**src/rtl/ctrl_regfile_param_if.sv**
```systemverilog
// Byte-wide SPI register access bus: write/read strobes, address and write data.
// The SPI slave drives it (master); the register file consumes it (slave).
interface ctrl_regfile_param_if #(
  parameter int DW = 8,
  parameter int AW = 4
);
  logic [DW-1:0] dout;
  logic [AW-1:0] index;
  logic          wr_en;
  logic          rd_en;

  modport master (output dout, output index, output wr_en, output rd_en);
  modport slave  (input  dout, input  index, input  wr_en, input  rd_en);
endinterface

```
**src/rtl/ctrl_regfile_param.sv**
```systemverilog
// Control/status register file: shadowed control regs with atomic commit, self-clearing
// command pulses and coherent multi-byte status snapshots. Optional lock: REG_LOCK_EN.
module ctrl_regfile_param #(
  parameter int                        DW        = 8,
  parameter int                        AW        = 4,
  parameter int                        NUM_CTRL  = 2,
  parameter int                        STAT_W    = 28,
  parameter int                        PULSE_LEN = 4,
  parameter logic [NUM_CTRL*DW-1:0]    CTRL_RST  = 16'h0008
) (
  input  logic                   spi_clk,
  input  logic                   rst_n,
  ctrl_regfile_param_if.slave    spi_if,
  input  logic [STAT_W-1:0]      status_in,
  output logic [DW-1:0]          read_data,
  output logic [NUM_CTRL*DW-1:0] ctrl_q,
  output logic [DW-1:0]          cmd_pulse,
  output logic                   commit_pulse
);

  localparam int STAT_BYTES = (STAT_W + DW - 1) / DW;
  localparam int CW         = $clog2(PULSE_LEN + 1);

  localparam logic [AW-1:0] CMD_IDX    = AW'(NUM_CTRL);
  localparam logic [AW-1:0] COMMIT_IDX = AW'(NUM_CTRL + 1);
  localparam logic [AW-1:0] STAT_IDX   = AW'(NUM_CTRL + 2);
  localparam logic [CW-1:0] PULSE_LD   = CW'(PULSE_LEN);
  localparam logic [CW-1:0] CNT_ONE    = CW'(1);

  logic [DW-1:0]                shadow_r [NUM_CTRL];
  logic [NUM_CTRL*DW-1:0]       active_r;
  logic [DW-1:0]                cmd_r;
  logic [CW-1:0]                cnt_r;
  logic                         commit_r;
  logic [STAT_BYTES*DW-1:DW]    snap_r;
  logic [STAT_BYTES*DW-1:0]     stat_pad_s;
  logic [DW-1:0]                map_s [2**AW];
  logic                         lock_s;
  logic                         wr_shadow_s;
  logic                         wr_cmd_s;
  logic                         wr_commit_s;
  logic                         do_commit_s;
  logic                         snap_s;

  assign wr_shadow_s = spi_if.wr_en && (spi_if.index < CMD_IDX) && !lock_s;
  assign wr_cmd_s    = spi_if.wr_en && (spi_if.index == CMD_IDX);
  assign wr_commit_s = spi_if.wr_en && (spi_if.index == COMMIT_IDX);
  assign snap_s      = spi_if.rd_en && (spi_if.index == STAT_IDX);

`ifdef REG_LOCK_EN
  localparam logic [DW-1:0] UNLOCK_KEY = DW'(8'hA5);

  logic lock_r;
  logic unlock_s;

  assign unlock_s    = wr_commit_s && (spi_if.dout == UNLOCK_KEY);
  assign do_commit_s = wr_commit_s && !unlock_s && spi_if.dout[0] && !lock_r;
  assign lock_s      = lock_r;

  // Lock flop: the unlock key clears it, any other COMMIT write with the top bit set sets it.
  always_ff @(posedge spi_clk or negedge rst_n) begin
    if (!rst_n) begin
      lock_r <= 1'b0;
    end else if (unlock_s) begin
      lock_r <= 1'b0;
    end else if (wr_commit_s && spi_if.dout[DW-1]) begin
      lock_r <= 1'b1;
    end
  end
`else
  assign do_commit_s = wr_commit_s && spi_if.dout[0];
  assign lock_s      = 1'b0;
`endif

  // Shadow capture, atomic commit of all shadows into the active bank, and the commit strobe.
  always_ff @(posedge spi_clk or negedge rst_n) begin
    if (!rst_n) begin
      for (int i = 0; i < NUM_CTRL; i++) begin
        shadow_r[i] <= CTRL_RST[i*DW +: DW];
      end
      active_r <= CTRL_RST;
      commit_r <= 1'b0;
    end else begin
      for (int i = 0; i < NUM_CTRL; i++) begin
        if (wr_shadow_s && (spi_if.index == AW'(i))) begin
          shadow_r[i] <= spi_if.dout;
        end
        if (do_commit_s) begin
          active_r[i*DW +: DW] <= shadow_r[i];
        end
      end
      commit_r <= do_commit_s;
    end
  end

  // Command pulses: a write ORs bits in and restarts the countdown; all bits drop together at 1->0.
  always_ff @(posedge spi_clk or negedge rst_n) begin
    if (!rst_n) begin
      cmd_r <= '0;
      cnt_r <= '0;
    end else if (wr_cmd_s) begin
      cmd_r <= cmd_r | spi_if.dout;
      cnt_r <= PULSE_LD;
    end else if (cnt_r != '0) begin
      cnt_r <= cnt_r - CNT_ONE;
      if (cnt_r == CNT_ONE) begin
        cmd_r <= '0;
      end
    end
  end

  // Reading status byte 0 freezes the upper bytes so a multi-byte read is coherent.
  always_ff @(posedge spi_clk or negedge rst_n) begin
    if (!rst_n) begin
      snap_r <= '0;
    end else if (snap_s) begin
      snap_r <= stat_pad_s[STAT_BYTES*DW-1:DW];
    end
  end

  // Address map; unmapped addresses read zero.
  always_comb begin
    stat_pad_s              = '0;
    stat_pad_s[STAT_W-1:0]  = status_in;
    for (int a = 0; a < 2**AW; a++) begin
      map_s[a] = '0;
    end
    for (int i = 0; i < NUM_CTRL; i++) begin
      map_s[AW'(i)] = shadow_r[i];
    end
    map_s[CMD_IDX]    = cmd_r;
    map_s[COMMIT_IDX] = {lock_s, {(DW-1){1'b0}}};
    map_s[STAT_IDX]   = stat_pad_s[DW-1:0];
    for (int k = 1; k < STAT_BYTES; k++) begin
      map_s[STAT_IDX + AW'(k)] = snap_r[k*DW +: DW];
    end
  end

  assign read_data    = map_s[spi_if.index];
  assign ctrl_q       = active_r;
  assign cmd_pulse    = cmd_r;
  assign commit_pulse = commit_r;

endmodule

```
**src/flat_wrapper.sv**
```systemverilog
// flat-port wrapper written by rule: the top's interface ports become plain ports
module ctrl_regfile_param_flat 
#(
  parameter int                        DW        = 8,
  parameter int                        AW        = 4,
  parameter int                        NUM_CTRL  = 2,
  parameter int                        STAT_W    = 28,
  parameter int                        PULSE_LEN = 4,
  parameter logic [NUM_CTRL*DW-1:0]    CTRL_RST  = 16'h0008
)
  (spi_clk, rst_n, status_in, read_data, ctrl_q, cmd_pulse, commit_pulse, spi_if_dout, spi_if_index, spi_if_wr_en, spi_if_rd_en);
  ctrl_regfile_param_if #(.DW(DW), .AW(AW)) spi_if_i ();
  input  logic spi_clk;
  input  logic rst_n;
  input  logic [STAT_W-1:0] status_in;
  output logic [DW-1:0] read_data;
  output logic [NUM_CTRL*DW-1:0] ctrl_q;
  output logic [DW-1:0] cmd_pulse;
  output logic commit_pulse;
  input wire logic [$bits(spi_if_i.dout)-1:0] spi_if_dout;
  input wire logic [$bits(spi_if_i.index)-1:0] spi_if_index;
  input wire logic [$bits(spi_if_i.wr_en)-1:0] spi_if_wr_en;
  input wire logic [$bits(spi_if_i.rd_en)-1:0] spi_if_rd_en;
  assign spi_if_i.dout = spi_if_dout;
  assign spi_if_i.index = spi_if_index;
  assign spi_if_i.wr_en = spi_if_wr_en;
  assign spi_if_i.rd_en = spi_if_rd_en;
  ctrl_regfile_param #(.DW(DW), .AW(AW), .NUM_CTRL(NUM_CTRL), .STAT_W(STAT_W), .PULSE_LEN(PULSE_LEN), .CTRL_RST(CTRL_RST)) u_core (.spi_clk(spi_clk), .rst_n(rst_n), .spi_if(spi_if_i), .status_in(status_in), .read_data(read_data), .ctrl_q(ctrl_q), .cmd_pulse(cmd_pulse), .commit_pulse(commit_pulse));
endmodule
```
**config.mk**
```make
export PLATFORM = asap7
export DESIGN_NAME = ctrl_regfile_param_flat
export DESIGN_NICKNAME = d
export VERILOG_FILES = /design/src/rtl/ctrl_regfile_param_if.sv /design/src/rtl/ctrl_regfile_param.sv /design/src/flat_wrapper.sv
export SDC_FILE = /design/constraint.sdc
export NUM_CORES = 1
export LEC_CHECK = 0
export BUFFER_PORTS_ARGS = -buffer_cell BUFx2_ASAP7_75t_R
export CAP_MARGIN = 20
export CORE_MARGIN = 1.2
export CORE_UTILIZATION = 50
export CORNER = BC
export DETAILED_ROUTE_END_ITERATION = 10
export PLACE_DENSITY = 0.74
export RECOVER_POWER = 50
export SLEW_MARGIN = 20
export SYNTH_ARGS = -nofsm -noshare
export SYNTH_HDL_FRONTEND = slang
export SYNTH_SLANG_ARGS = --single-unit
```
**constraint.sdc**
```tcl
# times in ps, capacitances in fF
create_clock -name spi_clk -period 150 [get_ports spi_clk]
set_input_delay 22.5 -clock spi_clk [delete_from_list [all_inputs] [get_ports spi_clk]]
set_output_delay 22.5 -clock spi_clk [all_outputs]
set_load 1 [all_outputs]
```
==> impl_metrics.py, run 1 <==
metrics = {
    "status": {
        "status": "complete, but fails checks",
        "violations": "setup timing",
    },
    "placed_design": {
        "portBuffers": 76,
        "dpl_worst_slack_ps": -22.5,
        "place_inst": 554,
        "place_area_sq_um": 60.4,
        "gp_congestion": 0.549,
        "dp_hpwl_um": 762,
    },
    "cells_and_area": {
        "stdcell_count": 627,
        "n_fill_cell": 551,
        "antenna_cells": 0,
        "stdcell_area_sq_um": 66.2,
        "nNetsFinal": 596,
        "utilization_pct": 69.3,
        "drive_gt1_share_pct": 47.2,
        "area_delta_synth_final_pct": 35.7,
    },
    "logic_synthesis": {
        "syn_area_sq_um": 48.8,
        "synthArstFlopShare_pct": 100,
        "synthCells": 331,
        "synth_seq_cells": 64,
        "yosysUniqueCellTypes": 25,
        "synth_warnings": 1,
        "avgSynthCellArea_sq_um": 0.147,
        "ys_seq_area_share_pct": 49.8,
        "synth-main-ff-cell": "DFFASRHQNx1",
    },
    "clock_tree": {
        "clkTransAtPathRegs_ps": 23,
        "cts_tree": "built",
        "root_buffer": "BUFx2",
        "clkLatencyLatePin_ps": 45,
        "h-tree-depth": 3,
        "cts_buffers": 9,
        "cts.sinks": 64,
        "cts.path.max_buffers": 2,
    },
    "detailed_routing": {
        "wl_m3_um": 494,
        "m4_length_um": 110,
        "vias": 3606,
        "drc": 0,
        "via_per_inst": 5.75,
        "drt-m2-wl_um": 362,
        "wirelength_um": 1000,
        "antenna_left": 0,
        "wl_per_cell_um": 1.60,
        "drtIter0Drc": 85,
        "firstDrtPassIters": 5,
    },
    "pwr": {
        "ir_drop_mv": 10.1,
        "power.leakage_uw": 0.0319,
        "pwr_density_cell_nw_per_um2": 29300,
    },
    "setup_path": {
        "cp_num_buf_inv": 1,
        "r2r_setup_slack_ps": 17,
        "path_delay_family": "flip-flops",
        "arrival_ps": 172,
        "path_class": "flip-flop to primary output",
        "crit_start": "u_core.map_s[113]$_DFFE_PN0P_",
        "required_ps": 128,
        "endpoint": "read_data[1]",
        "cp_max_fo": 2,
        "r2r_start": "u_core.cnt_r[1]$_DFFE_PN0P_",
        "path_cells": "AND2x2 -> AO21x1 -> OA21x2 -> AOI211x1 -> BUFx3",
        "worst-path-stages": 5,
        "cp-start-kind": "flip-flop",
        "cp-end-kind": "primary output",
        "slowest_stage": "DFFASRHQNx1",
        "worst_path_largest_cell_delay_ps": 46,
        "r2r_end": "u_core.cmd_pulse[4]$_DFFE_PN0P_",
        "r2r_cells": 3,
    },
    "sta": {
        "rsz0062_at_grt": "true",
        "fin_crit_sh_pct": 129,
        "slew_violations": 0,
        "clock_skew_ps": 3.31,
        "max_slew.worst_pin.slew_ps": 84.3,
        "fin_ws_ps": -44.0,
        "min_period_ps": 194,
        "hold_viol_final": 0,
        "slew_headroom_pct": 73.6,
        "setup-tns-final_ps": -316,
        "setup_viol": 8,
        "fmax_ghz": 5.15,
    },
    "grt": {
        "grt_pass1_vias": 3515,
        "grt_max_degree": 24,
        "grt_pass1_wl_um": 1650,
        "grt_overflow": 0,
        "track_usage_pct": 8.52,
    },
    "floorplan": {
        "rows": 36,
        "fp.dieH_um": 12.3,
        "core_sq_um": 95.5,
        "design.die.area_sq_um": 151,
        "start_util_pct": 51.0,
        "io_pins": 77,
        "dieWidth_um": 12.3,
    },
    "hold_path": {
        "min_path_type": "primary input to flip-flop",
    },
    "flow_run": {
        "cap_violations": 0,
    },
}
[per-stage QoR]
step                      total power, uW  hold slack (ps)
final                                1940             2.96
after detailed placement             1490             37.1
after floorplan                      1280            -3.29
after global placement               1480             37.2
after CTS                            1940             1.19
after global routing                 2010           0.0267
[kinds of logic after synthesis]
kind of cell	after synthesis	share of synthesized area, %
flops	64	49.8
buf+inv	60	8.43
simple gates	92	17.5
compound gates	114	24.2
other cells	1	0.0897
[cells in the mapped netlist, types with 3 or more instances]
cell type | number | area [sq um]
DFFASRHQNx1 | 64 | 24.3
AO21x1 | 48 | 4.20
OA21x2 | 46 | 4.69
NAND2x1 | 35 | 3.06
INVx1 | 31 | 1.36
NOR2x1 | 29 | 2.54
BUFx2 | 14 | 1.02
AND2x2 | 12 | 1.05
BUFx3 | 10 | 0.875
AO22x1 | 8 | 1.05
AOI211x1 | 8 | 1.40
OA211x2 | 4 | 0.467
OR2x2 | 4 | 0.350
AND3x1 | 3 | 0.262
[worst min path at each step]
stage | start | endpoint | slack, ps | depth (start not counted)
final | spi_if_dout[6] | u_core.map_s[126]$_DFFE_PN0P_ | 3 | 3
after global routing | spi_if_dout[1] | u_core.map_s[121]$_DFFE_PN0P_ | 0.03 | 3
after CTS | spi_if_dout[2] | u_core.map_s[122]$_DFFE_PN0P_ | 1 | 3
after detailed placement | rst_n | u_core.commit_pulse$_DFF_PN0_ | 37 | 1
after global placement | status_in[10] | u_core.snap_r[10]$_DFFE_PN0P_ | 37 | 2
after floorplan | rst_n | u_core.ctrl_q[3]$_DFFE_PN1P_ | -3 | 0
[worst reg2reg max path: cells and delay by family (launching register included)]
kind	cells	stage delay [ps]
compound gates	1	27
simple gates	2	48
flops	1	55
[where the power goes]
part           total, uW  internal, uW  switching, uW
combinational        689           407            282
clock                417           192            226
sequential           832           753           79.3
[state kept, by name (all words and copies together) (netlist names)]
signal,count
u_core.cmd_pulse,8
u_core.cnt_r,3
u_core.commit_pulse,1
u_core.ctrl_q,16
u_core.map_s,16
u_core.snap_r,20
[repair_timing]
action / 4_1_cts / 5_1_grt
gates resized for setup: 8 / 1
setup buffers: 4 / 1
cloned: 0 / 0
endpoints found under the hold margin: 64 / 6
pin swaps: 8 / 2
endpoints found under the setup margin: 8 / 9
hold buffers: 49 / 5
[cell usage in the layout, fill, tap and decap left out]
cell type,netlist,routed
BUFx2,14,134
BUFx3,10,44
DFFASRHQNx1,64,64
OA21x2,46,46
BUFx12,0,1
AND4x1,1,1
AND5x2,1,1
OR2x4,1,1
NAND2x2,2,2
NAND2x1,35,35
TIEHIx1,1,64
OA211x2,4,4
INVx1,31,31
NOR2x1,29,29
AND3x1,3,3
BUFx6f,1,6
INVx3,1,2
NOR2x2,2,2
AOI211x1,8,8
AND2x2,12,12
AO21x1,48,48
OR3x1,2,2
INVx4,0,1
OR2x2,4,4
AO22x1,8,8
BUFx8,0,2
[area by class of cell]
class / count / area (sq um) / share of cell area [%]
clock buffers: 12 / 1.24 / 1.87
clock inverters: 2 / 0.160 / 0.242
inverters: 32 / 1.43 / 2.16
multi-input cells: 206 / 20.3 / 30.7
flip-flops and latches: 64 / 24.3 / 36.7
well taps: 72 / 2.10 / 3.17
tie cells: 64 / 2.80 / 4.23
repair buffers: 175 / 13.8 / 20.9
[per-layer routing]
layer | vias to the layer above | GRT usage, % | share of wire (%)
M1 | 1455 | - | -
M2 | 1892 | 19.0 | 36
M3 | 211 | 17.6 | 49
M4 | 48 | 2.67 | 11
M5 | 0 | 2.46 | 3.3
M6 | 0 | 0 | 0
M7 | - | 0 | 0
Note: power is estimated with default switching activity, not from simulation.
==> inputs of run 2 (changes only) <==
Settings changed: CORE_ASPECT_RATIO from default to 1.75, GPL_TIMING_DRIVEN from default to 0.
==> run 2 against run 1 <==
Against the previous run: highest routed layer unchanged; clock skew down 0.86 ps; global-route usage rose by 0.42 points; clock power grew 29%; total power up 4.9%; wire length increased by 10%; clock-buffer cell count is 3 higher; the run still ends with setup timing unresolved; largest power group unchanged; final cell count increased by 0.80%; fmax decreased by 1.2%; critical path depth unchanged; first-iteration DRC count shrank 25%; utilization up 0.81 points; sequential share of layout area grew 0.21 points.
==> impl_metrics.py, run 2 (synthesized netlist as in run 1, its figures left out) <==
metrics = {
    "grt": {
        "grt_max_degree": 65,
        "m2_usage_pct": 15.9,
        "top_usage_layer": "M3",
        "grtUsagem4_pct": 2.67,
        "grt_pass1_wl_um": 1740,
        "grtUsagem3_pct": 21.3,
        "grt_overflow": 0,
        "track_usage_pct": 8.94,
        "grt_pass1_vias": 3656,
    },
    "sta": {
        "fin_ws_ps": -46.3,
        "slew_violations": 0,
        "max_slew.worst_pin.slew_ps": 218,
        "clock_skew_ps": 2.44,
        "setup_viol": 8,
        "min_period_ps": 196,
        "rsz0062_at_grt": "true",
        "fin_crit_sh_pct": 131,
        "hold_viol_final": 0,
        "slew_headroom_pct": 31.8,
        "fmax_ghz": 5.09,
    },
    "clock_tree": {
        "cts_tree": "built",
        "cts.path.max_buffers": 2,
        "cts_buffers": 9,
        "clkLatencyLatePin_ps": 46,
        "clkTransAtPathRegs_ps": 15,
        "root_buffer": "BUFx4",
        "h-tree-depth": 3,
        "cts.sinks": 64,
    },
    "flow_run": {
        "cap_violations": 0,
    },
    "status": {
        "violations": "setup timing",
        "status": "complete, but fails checks",
    },
    "detailed_routing": {
        "firstDrtPassIters": 3,
        "vias": 3717,
        "via_per_inst": 5.88,
        "drc": 0,
        "wirelength_um": 1100,
        "drtIter0Drc": 64,
        "wl_per_cell_um": 1.75,
        "antenna_left": 0,
    },
    "pwr": {
        "ir_drop_mv": 6.97,
        "power.leakage_uw": 0.0316,
        "pwr_density_cell_nw_per_um2": 30900,
        "finalPower_uw": 2030,
    },
    "setup_path": {
        "cp_max_fo": 3,
        "cp-start-kind": "flip-flop",
        "path_delay_family": "flip-flops",
        "path_class": "flip-flop to primary output",
        "cp-end-kind": "primary output",
        "required_ps": 128,
        "slowest_stage": "DFFASRHQNx1",
        "cp_num_buf_inv": 1,
        "path_cells": "AND2x2 -> AO21x1 -> OA21x2 -> AOI211x1 -> BUFx3",
        "arrival_ps": 174,
        "worst_path_largest_cell_delay_ps": 49,
    },
    "floorplan": {
        "design.die.area_sq_um": 153,
        "start_util_pct": 51.9,
        "dieWidth_um": 9.86,
        "core_sq_um": 93.9,
        "io_pins": 77,
        "fp.dieH_um": 15.5,
        "rows": 47,
    },
    "hold_path": {
        "min_path_type": "primary input to flip-flop",
    },
    "cells_and_area": {
        "multi_input_area_sq_um": 20.3,
        "antenna_cells": 0,
        "nNetsFinal": 577,
        "drive_gt1_share_pct": 45.7,
        "n_fill_cell": 523,
        "layout_commonest_cell": "BUFx2",
        "top_register": "u_core.snap_r",
        "largest_reg_flops": 20,
        "mostFrequentLayoutCells": "BUFx2, DFFASRHQNx1, TIEHIx1, AO21x1, OA21x2",
        "area_delta_synth_final_pct": 34.9,
        "ff_latch_area_sq_um": 24.3,
    },
    "placed_design": {
        "portBuffers": 75,
        "dp_hpwl_um": 817,
        "gp_congestion": 0.557,
        "dpl_worst_slack_ps": -39.6,
    },
}
[run 2: worst paths after layout]
check	startpoint	depth (start not counted)	slack (ps)	endpoint
setup / recovery	u_core.map_s[115]$_DFFE_PN0P_	5	-46	read_data[3]
hold / removal	spi_if_dout[7]	3	3	u_core.map_s[127]$_DFFE_PN0P_
setup reg to reg	u_core.cnt_r[1]$_DFFE_PN0P_	3	17	u_core.cmd_pulse[0]$_DFFE_PN0P_
hold reg to reg	u_core.ctrl_q[5]$_DFFE_PN0P_	2	49	u_core.ctrl_q[5]$_DFFE_PN0P_
max in group asynchronous	rst_n	1	56	u_core.map_s[123]$_DFFE_PN1P_
min in group asynchronous	rst_n	1	16	u_core.ctrl_q[0]$_DFFE_PN0P_
[run 2: worst reg2reg max path, delay by kind of cell (launching register included)]
kind	cells	stage delay [ps]
AOI/OAI and AO/OA	1	28
DFF	1	53
and+or+nand+nor	2	48
[run 2: what timing repair did]
item,in CTS,in global routing
setup buffers,8,6
hold endpoints to repair,44,5
resized for setup,10,0
endpoints found under the setup margin,15,10
pin swaps,8,2
hold buffers,42,5
[run 2: cell type report]
class,instances,share of cell area (%)
sequential,64,36.9
multi-input combinational,206,30.9
timing repair buffer,136,15.5
tie,64,4.26
tap,94,4.17
buffer,20,3.08
clock buffer,15,2.86
inverter,32,2.19
clock inverter,1,0.111
[run 2: power by group]
part | total (uW) | leakage (uW) | switching [uW] | internal, uW
logic | 640 | 0.0225 | 263 | 377
registers | 857 | 0.00746 | 99.1 | 758
clock network | 538 | 0.00158 | 227 | 312
[run 2: metrics by stage]
step / std cells / hold slack [ps] / utilization, % / TNS (ps) / instance area, sq um
3_3_place_gp: 563 / 37.3 / 63.6 / -577 / 59.7
6_report: 632 / 2.96 / 70.1 / -332 / 65.8
2_1_floorplan: 394 / -3.29 / - / 0 / 51.5
3_5_place_dp: 563 / 37.3 / 63.6 / -602 / 59.7
5_1_grt: 632 / 0.891 / 70.1 / -384 / 65.8
4_1_cts: 622 / 0.0480 / 69.3 / -342 / 65.1
[run 2: per-layer routing]
metal  vias up  wire length, um
M7           -                0
M2        2037              331
M4          46               91
M1        1419                -
M6           0                0
M3         215              638
M5           0               42
==> inputs of run 3 (changes only) <==
Settings changed: TNS_END_PERCENT from default to 20.
==> run 3 against run 2 <==
Against the previous run: the flow still finishes with violations (setup timing); largest power group unchanged; clock-buffer cell count did not move; worst setup slack got worse by 0.17 ps; sequential power barely moved; total power rose by 1.0%; combinational power rose by 2%; clock power barely moved; sequential share of layout area fell by 0.28 points; die area did not move; highest routed layer unchanged.
==> impl_metrics.py, run 3 (synthesized netlist as in run 1, its figures left out) <==
metrics = {
    "setup_path": {
        "r2r_cells": 3,
        "path_cells": "AND2x2 -> AO21x1 -> OA21x2 -> AOI211x1 -> BUFx3",
        "arrival_ps": 174,
        "worst_path_largest_cell_delay_ps": 50,
        "r2r_setup_slack_ps": 15,
        "cp_num_buf_inv": 1,
        "required_ps": 128,
        "cp_max_fo": 3,
        "r2r_start": "u_core.cnt_r[1]$_DFFE_PN0P_",
        "crit_start": "u_core.map_s[118]$_DFFE_PN0P_",
        "r2r_end": "u_core.cmd_pulse[0]$_DFFE_PN0P_",
        "slowest_stage": "DFFASRHQNx1",
        "cp-end-kind": "primary output",
        "path_class": "flip-flop to primary output",
        "cp-start-kind": "flip-flop",
        "path_delay_family": "flip-flops",
        "worst-path-stages": 5,
    },
    "cells_and_area": {
        "drive_gt1_share_pct": 45.9,
        "area_delta_synth_final_pct": 35.9,
        "nNetsFinal": 581,
        "layout_commonest_cell": "BUFx2",
        "antenna_cells": 0,
        "largest_reg_flops": 20,
        "mostFrequentLayoutCells": "BUFx2, DFFASRHQNx1, TIEHIx1, AO21x1, OA21x2",
        "top_register": "u_core.snap_r",
        "n_fill_cell": 510,
        "stdcell_area_sq_um": 66.3,
    },
    "grt": {
        "grt_pass1_vias": 3619,
        "track_usage_pct": 8.85,
        "grt_max_degree": 65,
        "grt_overflow": 0,
        "grt_pass1_wl_um": 1720,
    },
    "placed_design": {
        "portBuffers": 75,
        "dp_hpwl_um": 817,
        "place_area_sq_um": 59.7,
        "gp_congestion": 0.557,
    },
    "floorplan": {
        "dieWidth_um": 9.86,
        "io_pins": 77,
        "fp.dieH_um": 15.5,
        "start_util_pct": 51.9,
        "design.die.area_sq_um": 153,
        "rows": 47,
        "core_sq_um": 93.9,
    },
    "clock_tree": {
        "clkLatencyLatePin_ps": 46,
        "cts_buffers": 9,
        "root_buffer": "BUFx4",
        "h-tree-depth": 3,
        "cts.sinks": 64,
        "clkTransAtPathRegs_ps": 16,
        "cts_tree": "built",
        "cts.path.max_buffers": 2,
    },
    "hold_path": {
        "hold_depth": 3,
        "worst_hold_path.endpoint": "u_core.map_s[127]$_DFFE_PN0P_",
        "holdCritStartpoint": "spi_if_dout[7]",
        "min_path_type": "primary input to flip-flop",
    },
    "flow_run": {
        "cap_violations": 0,
    },
    "detailed_routing": {
        "drc": 0,
        "drtIter0Drc": 67,
        "wirelength_um": 1090,
        "wl_m3_um": 634,
        "m4_length_um": 83,
        "antenna_left": 0,
        "drt-m2-wl_um": 331,
        "via_per_inst": 5.80,
        "vias": 3689,
        "firstDrtPassIters": 3,
        "wl_per_cell_um": 1.71,
    },
    "pwr": {
        "pwr_density_cell_nw_per_um2": 31000,
        "ir_drop_mv": 6.74,
        "finalPower_uw": 2060,
        "power.leakage_uw": 0.0321,
    },
    "sta": {
        "max_slew.worst_pin.slew_ps": 215,
        "setup-tns-final_ps": -351,
        "clock_skew_ps": 2.54,
        "min_period_ps": 197,
        "fin_ws_ps": -46.5,
        "hold_viol_final": 0,
        "rsz0062_at_grt": "true",
        "slew_headroom_pct": 32.8,
        "slew_violations": 0,
        "fin_crit_sh_pct": 131,
        "fmax_ghz": 5.09,
        "setup_viol": 12,
    },
    "status": {
        "status": "complete, but fails checks",
        "violations": "setup timing",
    },
}
run 3: changes by cell type in the layout (fill, tap and decap cells not counted):
cell    before  now
BUFx2      126  119
BUFx3       29   39
BUFx6f       1    2
INVx1       30   31
INVx2        1    0
run 3: layer usage:
metal	GRT usage [%]	share of wire, %	vias up
M7	0	0	-
M6	0	0	0
M5	3.03	3.8	0
M4	2.64	7.6	44
M3	21.1	58	217
M2	15.7	30	2001
M1	-	-	1427
run 3: worst register-to-register path, stage by stage, from the launching register on:
cell	delay, ps
DFFASRHQNx1	53
NAND2x1	12
OR3x1	36
AO22x1	29
run 3: what timing repair did:
item / CTS / global route
setup buffers: 4 / 6
hold endpoints to repair: 44 / 5
cloned: 0 / 0
pin swaps: 10 / 3
resized for setup: 22 / 3
endpoints found under the setup margin: 15 / 16
hold buffers: 42 / 5
run 3: area by class of cell:
| cell class | instances | area [sq um] | share of cell area, % |
|---|---|---|---|
| Clock buffer | 15 | 1.88 | 2.84 |
| Clock inverter | 1 | 0.0729 | 0.110 |
| Inverter | 32 | 1.43 | 2.16 |
| Tap cell | 94 | 2.74 | 4.14 |
| Tie cell | 64 | 2.80 | 4.22 |
| Multi-Input combinational cell | 206 | 20.3 | 30.7 |
| Timing Repair Buffer | 132 | 10.0 | 15.1 |
| Buffer | 28 | 2.73 | 4.11 |
| Sequential cell | 64 | 24.3 | 36.6 |
run 3: per-stage QoR:
stage	std cells	util (%)	setup WS, ps	hold WS [ps]
finish	636	70.6	-46.5	2.74
global route	636	70.6	-53.1	0.891
CTS	625	69.7	-49.4	0.0480
detailed placement	563	63.6	-39.6	37.3
global placement	563	63.6	-39.4	37.3
floorplan	394	-	2.01	-3.29
run 3: report_power, final:
| group | switching, uW | internal (uW) | leakage, uW |
|---|---|---|---|
| Sequential | 102 | 758 | 0.00746 |
| Combinational | 261 | 394 | 0.0230 |
| Clock | 229 | 312 | 0.00158 |
run 3: worst max path at each step:
stage | endpoint | slack (ps)
after floorplan | u_core.map_s[118]$_DFFE_PN0P_ | 2
after global placement | read_data[2] | -39
after detailed placement | read_data[2] | -40
after CTS | read_data[3] | -49
after global routing | read_data[5] | -53
final | read_data[6] | -47
